**config.mk**
```make
export PLATFORM = asap7
export DESIGN_NAME = grey_stream_packer
export DESIGN_NICKNAME = d
export VERILOG_FILES = /design/src/rtl/grey_stream_packer.sv
export SDC_FILE = /design/constraint.sdc
export NUM_CORES = 1
export LEC_CHECK = 0
export BUFFER_PORTS_ARGS = -buffer_cell BUFx2_ASAP7_75t_R
export CELL_PAD_IN_SITES_DETAIL_PLACEMENT = 1
export CELL_PAD_IN_SITES_GLOBAL_PLACEMENT = 2
export CORE_MARGIN = 2
export CORE_UTILIZATION = 30
export CORNER = BC
export CTS_CLUSTER_DIAMETER = 10
export DETAILED_ROUTE_END_ITERATION = 10
export PLACE_DENSITY = 0.75
export SYNTH_ARGS = -nofsm -noshare
export SYNTH_HDL_FRONTEND = slang
export SYNTH_SLANG_ARGS = --single-unit
```
**constraint.sdc**
```tcl
# times in ps, capacitances in fF
create_clock -name clk -period 460 [get_ports clk]
set_input_delay 46 -clock clk [delete_from_list [all_inputs] [get_ports clk]]
set_output_delay 46 -clock clk [all_outputs]
set_load 2 [all_outputs]
```
**src/rtl/grey_stream_packer.sv**
```systemverilog
`default_nettype none
// ============================================================================
// Module   : grey_stream_packer
// Brief    : Packs a stream of 8-bit greyscale pixels into 32-bit words,
//            little-endian by lane, with a byte-keep mask and frame-last flag.
//            Words leave through a 2-entry output FIFO whose head drives the
//            output port directly, so in_* never reaches out_* in one cycle.
// Revision : 1.0 - initial release
// ============================================================================
module grey_stream_packer #(
  parameter logic [7:0] PAD_BYTE = 8'h00
) (
  input  logic        clk,
  input  logic        rst_n,
  input  logic [7:0]  in_pixel,
  input  logic        in_valid,
  input  logic        in_last,
  output logic        in_ready,
  output logic [31:0] out_data,
  output logic [3:0]  out_keep,
  output logic        out_last,
  output logic        out_valid,
  input  logic        out_ready,
  output logic        frame_done
);

  localparam int unsigned DEPTH = 2;

  // Assembly state: next lane to fill and the partially built word.
  logic [1:0]  lane_q;
  logic [31:0] asm_q;

  // Output FIFO storage and bookkeeping.
  logic [31:0] fifo_data_q [DEPTH];
  logic [3:0]  fifo_keep_q [DEPTH];
  logic        fifo_last_q [DEPTH];
  logic        wr_ptr_q;
  logic        rd_ptr_q;
  logic [1:0]  count_q;
  logic [1:0]  count_d;
  logic        frame_done_q;

  // Handshake decodes.
  logic        accept;
  logic        push;
  logic        pop;
  logic [31:0] push_word;
  logic [3:0]  push_keep;

  // Ready depends only on reset and FIFO occupancy, never on out_ready.
  assign in_ready  = rst_n & (count_q != 2'd2);
  assign out_valid = (count_q != 2'd0);
  assign out_data  = fifo_data_q[rd_ptr_q];
  assign out_keep  = fifo_keep_q[rd_ptr_q];
  assign out_last  = fifo_last_q[rd_ptr_q];
  assign frame_done = frame_done_q;

  assign accept = in_valid & in_ready;
  assign push   = accept & ((lane_q == 2'd3) | in_last);
  assign pop    = out_valid & out_ready;

  // Word that would be pushed this cycle: current assembly plus the incoming pixel.
  always_comb begin
    push_word = asm_q;
    push_word[{lane_q, 3'b000} +: 8] = in_pixel;
    push_keep = {(lane_q == 2'd3), (lane_q >= 2'd2), (lane_q >= 2'd1), 1'b1};
  end

  // Occupancy update; push and pop together leave it unchanged.
  always_comb begin
    count_d = count_q;
    case ({push, pop})
      2'b10:   count_d = count_q + 2'd1;
      2'b01:   count_d = count_q - 2'd1;
      default: count_d = count_q;
    endcase
  end

  // Pixel assembly: fill lanes in order, restart from pad on every push.
  always_ff @(posedge clk) begin
    if (!rst_n) begin
      lane_q <= 2'd0;
      asm_q  <= {4{PAD_BYTE}};
    end else if (push) begin
      lane_q <= 2'd0;
      asm_q  <= {4{PAD_BYTE}};
    end else if (accept) begin
      lane_q <= lane_q + 2'd1;
      asm_q  <= push_word;
    end
  end

  // Output FIFO: storage write on push, pointer/occupancy update on push/pop.
  always_ff @(posedge clk) begin
    if (!rst_n) begin
      for (int i = 0; i < DEPTH; i++) begin
        fifo_data_q[i] <= 32'h0;
        fifo_keep_q[i] <= 4'h0;
        fifo_last_q[i] <= 1'b0;
      end
      wr_ptr_q <= 1'b0;
      rd_ptr_q <= 1'b0;
      count_q  <= 2'd0;
    end else begin
      if (push) begin
        fifo_data_q[wr_ptr_q] <= push_word;
        fifo_keep_q[wr_ptr_q] <= push_keep;
        fifo_last_q[wr_ptr_q] <= in_last;
        wr_ptr_q              <= ~wr_ptr_q;
      end
      if (pop) begin
        rd_ptr_q <= ~rd_ptr_q;
      end
      count_q <= count_d;
    end
  end

  // One-cycle pulse after the frame's final word leaves.
  always_ff @(posedge clk) begin
    if (!rst_n) begin
      frame_done_q <= 1'b0;
    end else begin
      frame_done_q <= pop & out_last;
    end
  end

endmodule
`default_nettype wire

```
Yosys cells after proc, flatten, opt, wreduce, memory -nomap -nowiden
Memory sizes are Yosys's and may differ from the RTL's. A register that Yosys moved wholly into a read port is not among the register bits.
Cells that the tools add are included.

storage, ports and cells
  input bits = 13
  word-level logic and storage cells = 57
  register bits = 39
  RAM bits = 74
  memories = 3

memories
  memory       depth  width  read ports  clocked after Yosys merged registers in  write ports  RTL line  text
  fifo_data_q  2      32     1           1                                        2            34        logic [31:0] fifo_data_q [DEPTH];
  fifo_keep_q  2      4      1           1                                        2            35        logic [3:0] fifo_keep_q [DEPTH];
  fifo_last_q  2      1      1           1                                        2            36        logic fifo_last_q [DEPTH];

operators by class
  reduce and logical (&&, ||, !) cells = 6
  order comparisons = 2
  add/sub/neg operators = 4
  bitwise operators = 9
  equal/unequal tests = 4
  shifts and indexed selects = 2
  multiplexer cells = 21

operator list
  kind                                                                                  number
  32-bit bitwise mux                                                                    1
  32-bit two-way mux                                                                    1
  32-bit OR reduction                                                                   1
  8-bit by 7-bit variable shift with 32-bit output (first input constant)               1
  8-bit by 7-bit variable part select with 32-bit output                                1
  1-bit two-way mux                                                                     17
  5-bit negation with 7-bit output                                                      1
  1-bit bitwise AND                                                                     5
  2-bit by 1-bit adder with 2-bit output (second input constant)                        2
  2-bit equality test (second input constant)                                           2
  4-bit two-way mux                                                                     1
  2-bit one-hot mux with 2 select lines                                                 1
  2-bit nonzero test                                                                    2
  4-bit OR reduction                                                                    1
  1-bit NOT                                                                             3
  2-bit by 1-bit equality test with 1-bit output (second input constant)                1
  2-bit by 1-bit greater-or-equal comparator with 1-bit output (second input constant)  1
  2-bit greater-or-equal comparator (second input constant)                             1
  2-bit inequality test (second input constant)                                         1
  2-bit OR reduction                                                                    1
  2-bit by 1-bit subtractor with 2-bit output (second input constant)                   1
  1-bit OR                                                                              1
  1-bit OR reduction                                                                    1

Depth between registers and ports, before layout
Gate-level depths: netlist of the first run.

  depth in word-level cells = 9
  mapped depth = 8

Least setup slack after synthesis of the first run
OpenSTA, ideal clock, no wires.

  kind = register to register
  start = register lane_q[0]
  end = memory fifo_data_q[1][22]
  arrival time = 181.0 ps
  data required time = 452.9 ps
  period minus slack after synthesis = 188.1 ps
  slack = 271.9 ps
  stages on the path, launching flop included = 9
  path buffers = 4
  cells stage by stage = DFFHQNx1 BUFx3 OR2x2 BUFx6f AO221x2 BUFx6f BUFx6f OA211x2 AO21x2

RTL lines
  element                 RTL line  text
  start, declared         30        logic [1:0] lane_q;
  start signal, assigned  88        lane_q <= lane_q + 2'd1;
  end, declared           34

==> flow_metrics.tcl, run 1 <==
set metrics [dict create \
    start_kind "flip-flop" \
    skew_ps 3.24 \
    drv_cap 0 \
    cts_resized 0 \
    grt_max_degree 84 \
    synth_cells 665 \
    vias 5617 \
    netlist_top_cells_area "DFFHQNx1 41%, OA211x2 11%, AO21x1 9.6%" \
    yosys_warnings 1 \
    num_io_pins 53 \
    layout_commonest_cell "DFFHQNx1" \
    synth_seq_cells 114 \
    cp.required_ps 414 \
    p_int_mw 0.784 \
    setup.worst_path.end_class "output pin" \
    drt_iter0_markers 137 \
    htree_levels 4 \
    row_count 60 \
    synth_top_area_share_pct 41.2 \
    cts_sinks 114 \
    tritoncts "built" \
    hold_viol_final 0 \
    grt_first_pass_wirelength_mm 2.80 \
    area_delta_synth_final_pct 11.7 \
    drc_errors 0 \
    p_sw_share_pct 23.3 \
    crit_fanout 49 \
    peakVddDrop_mv 3.12 \
    die_w_um 20.4 \
    rsz0062_at_grt "false" \
    core_um2 264 \
    place_congestion 0.522 \
    r2r_end "fifo_data_q[1][22]$_SDFFCE_PN0P_" \
    most-common-layout-cells "113 x DFFHQNx1, 97 x INVx1, 89 x AO21x1" \
    arrival_ps 268 \
    worst_slew_pin_slew_ps 188 \
    grt_use_total_pct 5.21 \
    die_y_um 20.4 \
    criticalPathCategory "flip-flop to output pin" \
    pwr-share-comb_pct 11.3 \
    regToRegStartpoint "wr_ptr_q$_SDFFE_PN0P_" \
    final_antenna_net_count 0 \
    post_drt_wl_per_cell_um 2.17 \
    hold_buffers 0 \
    port_buffers 52 \
    min_path_type "input port to flip-flop" \
    avgSynthCellArea_um2 0.121 \
    yosysSeqAreaShare_pct 41.2 \
    r2r_slack_ps 166 \
    start_util_pct 30.6 \
    cts_buffer_depth 2 \
    clk_pin_slew_ps 11 \
    cts_setup_buffers 0 \
    fin_ws_ps 146 \
    endpoint "out_data[31]" \
    tns_ps 0 \
    clkLatencyLatePin_ps 61 \
    final_max_slew_viol_count 0 \
    power_switching_mw 0.239 \
    holdWs_ps 6.04 \
    synth_cell_types 22 \
    slew_headroom_pct 41.4 \
    cts_root_buf "BUFx4" \
    fin_crit_sh_pct 68.2 \
    firstDrtPassIters 4 \
    final-setup-viol-count 0 \
    seqPwrFrac_pct 39.6 \
    synth_fp_nets 678 \
    p_leak_nw 61.5 \
    n_antenna_cell 0 \
    cts_buffers 17 \
    yosys.area.top_type "DFFHQNx1" \
    grt_pass1_vias 5516 \
    synth_area_um2 80.7 \
    clockPowerShare_pct 49.2 \
    die_area_um2 416 \
    reg2reg_depth 3 \
    drive_gt1_share_pct 37.2 \
    finalCriticalPeriod_ps 314 \
    outcome "completed" \
    nets 699 \
    post-dp-hpwl_mm 1.18 \
    max_freq_ghz 3.19 \
    grt_overflow 0 \
    drt-total-wl_mm 1.78 \
    powerDensity_mw_per_mm2 11300 \
    via_per_inst 6.86 \
    pre_cts_ws_ps 165 \
]
-- power by group through the flow --
stage,logic [mW],clock network (mW),registers [mW]
after floorplan,0.0977,0,0.409
after global placement,0.115,0,0.415
after detailed placement,0.116,0,0.415
after CTS,0.117,0.507,0.405
after global routing,0.122,0.521,0.405
final,0.115,0.503,0.404
-- registers in the layout, indices dropped and copies added, names as in the netlist, named ones only --
signal and count:
asm_q 32, frame_done 1, fifo_last_q 2, fifo_keep_q 8, wr_ptr_q 1, lane_q 2, rd_ptr_q 1, fifo_data_q 64
count_q 2
-- synthesized netlist by cell type --
master    count
DFFHQNx1    114
INVx1        97
AO21x1       89
OA211x2      79
NAND2x1      69
BUFx2        52
OA21x2       47
AND3x1       37
AND2x2       26
OAI21x1      11
AO21x2       10
NOR2x1       10
AOI21x1       8
BUFx3         3
BUFx6f        3
OR3x1         3
XNOR2x2       2
AND4x1        1
AO221x2       1
AOI221x1      1
OR2x2         1
XOR2x2        1
-- metrics by stage --
step                      instance area (um^2)  power (mW)  utilization, %  instances
after floorplan                           80.7       0.507               -        665
after global placement                    84.2       0.530            31.9        786
after detailed placement                  84.2       0.532            31.9        786
after CTS                                 90.1        1.03            34.1        818
after global routing                      90.1        1.05            34.1        819
final                                     90.1        1.02            34.1        819
-- per-layer routing --
metal	wire length (um)	global-route usage (%)	vias up
M1	-	-	2264
M2	769	11.6	3151
M3	875	10.5	159
M4	94	1.60	43
M5	39	1.53	0
M6	0	0	0
M7	0	0	-
-- area by class of cell --
cell class / instances / area [um^2]
well taps: 120 / 3.50
clock buffers: 28 / 5.54
flip-flops and latches: 114 / 33.3
fillers: 1519 / 174
repair buffers: 60 / 4.53
multi-input cells: 396 / 38.8
clock inverters: 4 / 0.321
inverters: 97 / 4.24
-- kinds of logic after synthesis --
group,after synthesis,share of synthesized area (%)
AO/OA/AOI/OAI,246,31.5
XOR/XNOR,3,0.596
buffers and inverters,155,10.8
flip-flops,114,41.2
AND/OR/NAND/NOR,147,15.9
-- how the worst min path moves through the flow --
stage,startpoint,end,cells after the start
finish,out_ready,count_q[1]$_SDFFE_PN0P_,3
global route,out_ready,count_q[1]$_SDFFE_PN0P_,3
CTS,in_last,fifo_last_q[1]$_DFF_P_,2
detailed placement,asm_q[28]$_SDFFE_PP0P_,asm_q[28]$_SDFFE_PP0P_,1
global placement,asm_q[28]$_SDFFE_PP0P_,asm_q[28]$_SDFFE_PP0P_,1
floorplan,asm_q[24]$_SDFFE_PP0P_,asm_q[24]$_SDFFE_PP0P_,1
-- critical path, stage by stage, from the launching register on --
cell,delay (ps)
DFFHQNx2,101
BUFx6f,42
NAND2x1,14
OA21x2,17
BUFx2,15
Note: power is estimated with default switching activity, not from simulation.
==> run 2, diff against run 1 <==
--- a/config.mk
+++ b/config.mk
@@ -5,6 +5,7 @@
 export SDC_FILE = /design/constraint.sdc
 export NUM_CORES = 1
 export LEC_CHECK = 0
+export ABC_AREA = 1
 export BUFFER_PORTS_ARGS = -buffer_cell BUFx2_ASAP7_75t_R
 export CELL_PAD_IN_SITES_DETAIL_PLACEMENT = 1
 export CELL_PAD_IN_SITES_GLOBAL_PLACEMENT = 2
@@ -13,7 +14,7 @@
 export CORNER = BC
 export CTS_CLUSTER_DIAMETER = 10
 export DETAILED_ROUTE_END_ITERATION = 10
-export PLACE_DENSITY = 0.75
+export PLACE_DENSITY = 0.76
 export SYNTH_ARGS = -nofsm -noshare
 export SYNTH_HDL_FRONTEND = slang
 export SYNTH_SLANG_ARGS = --single-unit
==> constraint.sdc (replaced) <==
# times in ps, capacitances in fF
create_clock -name clk -period 260 [get_ports clk]
set_input_delay 26 -clock clk [delete_from_list [all_inputs] [get_ports clk]]
set_output_delay 26 -clock clk [all_outputs]
set_load 2 [all_outputs]
==> run 2 against run 1 <==
Clock-buffer cell count rose by 2. Clock power is 85% higher. Flip-flop and latch count unchanged. Utilization up 0.82 points. Global-route usage down 0.27 points. Setup slack lost 130 ps. Largest cell class unchanged. Clock skew is 0.14 ps higher.
==> flow_metrics.tcl, run 2 <==
set metrics [dict create \
    post-dp-hpwl_mm 1.22 \
    cts_root_buf "BUFx4" \
    yosys_warnings 1 \
    final_antenna_net_count 0 \
    rsz0062_at_grt "false" \
    n_antenna_cell 0 \
    hold_viol_final 0 \
    grt_pass1_vias 4977 \
    drv_cap 0 \
    reg_top3 "fifo_data_q x64, asm_q x32, fifo_keep_q x8" \
    most-common-layout-cells "113 x DFFHQNx1, 93 x AO21x1, 88 x INVx1" \
    start_kind "flip-flop" \
    regToRegStartpoint "count_q[1]$_SDFFE_PN0P_" \
    skew_ps 3.39 \
    criticalPathCategory "flip-flop to output pin" \
    crit_fanout 22 \
    drive_gt1_share_pct 24.0 \
    regMostFlops "fifo_data_q" \
    yosys.area.top_type "DFFHQNx1" \
    nets 657 \
    path_cells "BUFx6f > NOR2x1 > AO21x1 > BUFx2" \
    cts_buffers 17 \
    synth_top_area_share_pct 42.5 \
    r2r_end "fifo_data_q[0][24]$_SDFFCE_PN0P_" \
    synth_cells 591 \
    cts_setup_buffers 0 \
    finalCriticalPeriod_ps 244 \
    worst_slew_pin_slew_ps 138 \
    finalPower_mw 1.89 \
    num_io_pins 53 \
    tns_ps 0 \
    yosysSeqAreaShare_pct 42.5 \
    p_leak_nw 54.3 \
    min_from "in_pixel[3]" \
    crit_path_max_incr_delay_ps 68 \
    firstDrtPassIters 3 \
    row_count 59 \
    final_max_slew_viol_count 0 \
    hold_buffers 4 \
    fin_crit_sh_pct 93.9 \
    post_drt_wl_per_cell_um 2.09 \
    synth_area_um2 78.2 \
    largest_reg_flops 64 \
    grt_use_total_pct 4.94 \
    slew_headroom_pct 56.9 \
    setup.worst_path.end_class "output pin" \
    hold_depth 5 \
    via_per_inst 6.40 \
    die_y_um 20.1 \
    start_util_pct 30.5 \
    core_um2 256 \
    reg2reg_depth 7 \
    synth_seq_cells 114 \
    cp.required_ps 234 \
    fin_cells 775 \
    tritoncts "built" \
    clkLatencyLatePin_ps 61 \
    synth_fp_nets 604 \
    min_path_type "input port to flip-flop" \
    drt_iter0_markers 59 \
    netlist_top_cells_area "DFFHQNx1 43%, OAI22x1 13%, AO21x1 10%" \
    peakVddDrop_mv 5.21 \
    synthArstFlopShare_pct 0 \
    arrival_ps 218 \
    holdWs_ps 1.75 \
    synthTopCellsByCount "114 x DFFHQNx1, 93 x AO21x1, 88 x INVx1, 77 x NOR2x1, 72 x OAI22x1" \
    drt-total-wl_mm 1.62 \
    cp_slowest_cell "DFFHQNx2" \
    layout_commonest_cell "DFFHQNx1" \
    place_inst 739 \
    place_congestion 0.527 \
    r2r_slack_ps 33 \
    die_w_um 20.1 \
    grt_max_degree 38 \
    cts_buffer_depth 2 \
    vias 4963 \
    area_delta_synth_final_pct 14.5 \
    avgSynthCellArea_um2 0.132 \
    drc_errors 0 \
    outcome "completed" \
    clk_pin_slew_ps 11 \
    synth_most_common_cell "DFFHQNx1" \
    cts_sinks 114 \
    synth_cell_types 22 \
    powerDensity_mw_per_mm2 21100 \
    die_area_um2 406 \
    grt_first_pass_wirelength_mm 2.60 \
    worstHoldEndpoint "fifo_data_q[1][3]$_SDFFCE_PN0P_" \
    htree_levels 4 \
    ys.flop_type "DFFHQNx1" \
    cts_resized 0 \
    final-setup-viol-count 0 \
    max_freq_ghz 4.10 \
    grt_overflow 0 \
    port_buffers 52 \
]
## run 2: report_power, final
part	total, mW	internal [mW]	switching [mW]
sequential	0.719	0.694	0.0245
clock	0.930	0.644	0.286
combinational	0.245	0.0812	0.163
total	1.89	1.42	0.474
## run 2: kinds of logic (layout without fill, tap and decap cells)
family	count (synthesis)	in the layout	synth area share [%]
XOR/XNOR	2	2	0.410
flip-flops	114	114	42.5
buffers and inverters	130	196	10.9
AND/OR/NAND/NOR	134	134	15.5
AO/OA/AOI/OAI	211	211	30.6
## run 2: how the worst max path moves through the flow
stage	start	to	slack, ps	depth (start not counted)
global placement	rst_n	fifo_data_q[0][0]$_SDFFCE_PN0P_	44	9
global route	flip-flop	out_data[30]	4	4
detailed placement	rst_n	fifo_data_q[1][30]$_SDFFCE_PN0P_	39	9
finish	flip-flop	out_data[30]	16	4
CTS	flip-flop	out_data[24]	15	4
floorplan	count_q[1]$_SDFFE_PN0P_	wr_ptr_q$_SDFFE_PN0P_	63	8
## run 2: cell type report
class | count | area [um^2]
fill | 1446 | 167
multi-input combinational | 347 | 36.5
sequential | 114 | 33.3
timing repair buffer | 74 | 6.12
clock buffer | 30 | 6.02
inverter | 90 | 4.07
tap | 118 | 3.44
clock inverter | 2 | 0.175
## run 2: stage by stage
step / util (%) / setup WS (ps) / cell area, um^2
after floorplan: - / 62.9 / 78.2
after global placement: 32.4 / 44.1 / 83.1
after detailed placement: 32.4 / 39.4 / 83.1
after CTS: 34.9 / 15.2 / 89.6
after global routing: 34.9 / 3.66 / 89.6
final: 34.9 / 16.0 / 89.6
## run 2: critical path, delay by kind of cell (launching register included)
family / cells / cell delay, ps
AO/OA/AOI/OAI: 1 / 17
buffers and inverters: 2 / 44
flip-flops: 1 / 68
AND/OR/NAND/NOR: 1 / 11
## run 2: per-layer routing
metal  vias up  wire [um]  track usage, %  share of wire, %
M1        2045          -               -                 -
M2        2738        699            11.0                43
M3         131        790            9.97                49
M4          49         78            1.57               4.8
M5           0         47            1.43               2.9
M6           0          0               0                 0
M7           -          0               0                 0
==> run 3, diff against run 2 <==
--- a/config.mk
+++ b/config.mk
@@ -13,8 +13,9 @@
 export CORE_UTILIZATION = 30
 export CORNER = BC
 export CTS_CLUSTER_DIAMETER = 10
+export CTS_CLUSTER_SIZE = 12
 export DETAILED_ROUTE_END_ITERATION = 10
-export PLACE_DENSITY = 0.76
+export PLACE_DENSITY = 0.69
 export SYNTH_ARGS = -nofsm -noshare
 export SYNTH_HDL_FRONTEND = slang
 export SYNTH_SLANG_ARGS = --single-unit
==> run 3 against run 2 <==
Final cell count is 0.65% higher. Fmax rose by 0.71%. Critical path type unchanged. Critical path depth stayed put. Clock power shrank 15%. Global-route usage up 0.13 points. Die area stayed put. Sequential power is essentially flat.
==> flow_metrics.tcl, run 3 (synthesis gave the netlist of run 2 again) <==
set metrics [dict create \
    outcome "completed" \
    cts_root_buf "BUFx4" \
    most-common-layout-cells "113 x DFFHQNx1, 93 x AO21x1, 88 x INVx1" \
    grt_max_degree 39 \
    place_congestion 0.537 \
    grt_use_total_pct 5.07 \
    r2r_end "fifo_data_q[1][25]$_SDFFCE_PN0P_" \
    n_antenna_cell 0 \
    drc_errors 0 \
    grt_first_pass_wirelength_mm 2.64 \
    die_w_um 20.1 \
    tritoncts "built" \
    drv_cap 0 \
    r2r_slack_ps 39 \
    core_um2 256 \
    post_drt_wl_per_cell_um 2.14 \
    fin_crit_sh_pct 93.2 \
    post-dp-hpwl_mm 1.24 \
    nFillCells 1438 \
    largest_reg_flops 64 \
    crit_fanout 18 \
    hold_depth 4 \
    p_leak_nw 53.7 \
    peakVddDrop_mv 4.62 \
    firstDrtPassIters 3 \
    cts_buffers 17 \
    min_from "in_valid" \
    area_delta_synth_final_pct 13.8 \
    skew_ps 3.76 \
    layout_commonest_cell "DFFHQNx1" \
    finalPower_mw 1.76 \
    final-setup-viol-count 0 \
    regToRegStartpoint "count_q[1]$_SDFFE_PN0P_" \
    criticalPathCategory "flip-flop to output pin" \
    vias 5029 \
    powerDensity_mw_per_mm2 19800 \
    start_kind "flip-flop" \
    min_path_type "input port to flip-flop" \
    cts_sinks 114 \
    regMostFlops "fifo_data_q" \
    wl_m4_um 83 \
    place_inst 744 \
    finalCriticalPeriod_ps 242 \
    holdWs_ps 1.90 \
    drive_gt1_share_pct 24.6 \
    grt_pass1_vias 4981 \
    via_per_inst 6.45 \
    reg_top3 "fifo_data_q x64, asm_q x32, fifo_keep_q x8" \
    hold_viol_final 0 \
    worst_slew_pin_slew_ps 122 \
    nets 662 \
    cts_setup_buffers 0 \
    row_count 59 \
    start_util_pct 30.5 \
    htree_levels 4 \
    grt_overflow 0 \
    fin_ws_ps 17.7 \
    die_y_um 20.1 \
    final_max_slew_viol_count 0 \
    cts_buffer_depth 2 \
    clk_pin_slew_ps 11 \
    setup.worst_path.end_class "output pin" \
    port_buffers 52 \
    clkLatencyLatePin_ps 61 \
    final_antenna_net_count 0 \
    max_freq_ghz 4.13 \
    cp.required_ps 234 \
    reg2reg_depth 7 \
    fin_cells 780 \
    drt-m2-wl_um 721 \
    rsz0062_at_grt "false" \
    drt-total-wl_mm 1.67 \
    worstHoldEndpoint "lane_q[1]$_SDFFE_PP0P_" \
    tns_ps 0 \
    pre_cts_ws_ps 44.7 \
    num_io_pins 53 \
    drt_iter0_markers 80 \
    arrival_ps 216 \
    slew_headroom_pct 61.9 \
    wl_m3_um 798 \
    die_area_um2 406 \
]
run 3: worst max path at each step:
stage / startpoint / end / slack (ps)
floorplan: count_q[1]$_SDFFE_PN0P_ / wr_ptr_q$_SDFFE_PN0P_ / 63
global placement: rst_n / asm_q[21]$_SDFFE_PP0P_ / 49
detailed placement: rst_n / asm_q[21]$_SDFFE_PP0P_ / 45
CTS: flip-flop / out_data[19] / 13
global route: flip-flop / out_data[19] / 5
finish: flip-flop / out_data[19] / 18
run 3: critical path: stages, from the launching register on:
cell and delay [ps]:
DFFHQNx2 69, BUFx3 33, NOR2x1 9, AO21x1 17
BUFx2 16
run 3: what timing repair did:
item | 4_1_cts | 5_1_grt
hold buffers | 4 | 0
gates resized for setup | 0 | 0
hold endpoints to repair | 9 | 0
run 3: final cells by class:
cell class                 instances  area, um^2  area share [%]
clock buffer                      26        4.72            5.31
tap                              118        3.44            3.87
sequential                       114        33.3            37.4
inverter                          90        4.07            4.57
multi-input combinational        347        36.5            41.0
clock inverter                     6       0.496           0.557
timing repair buffer              79        6.50            7.31
run 3: power by group:
part	total (mW)	switching, mW	internal [mW]
Combinational	0.250	0.166	0.0842
Clock	0.794	0.290	0.504
Sequential	0.719	0.0250	0.694
run 3: stage by stage:
step	utilization (%)	cell area [um^2]
2_1_floorplan	-	78.2
3_3_place_gp	32.6	83.5
3_5_place_dp	32.6	83.5
4_1_cts	34.7	89.0
5_1_grt	34.7	89.0
6_report	34.7	89.0
run 3: routing by layer:
| metal | vias up | track usage, % | share of wire (%) |
|---|---|---|---|
| M1 | 2055 | - | - |
| M2 | 2774 | 11.3 | 43 |
| M3 | 148 | 10.0 | 48 |
| M4 | 52 | 1.54 | 5.0 |
| M5 | 0 | 1.84 | 3.8 |
| M6 | 0 | 0 | 0 |
| M7 | - | 0 | 0 |
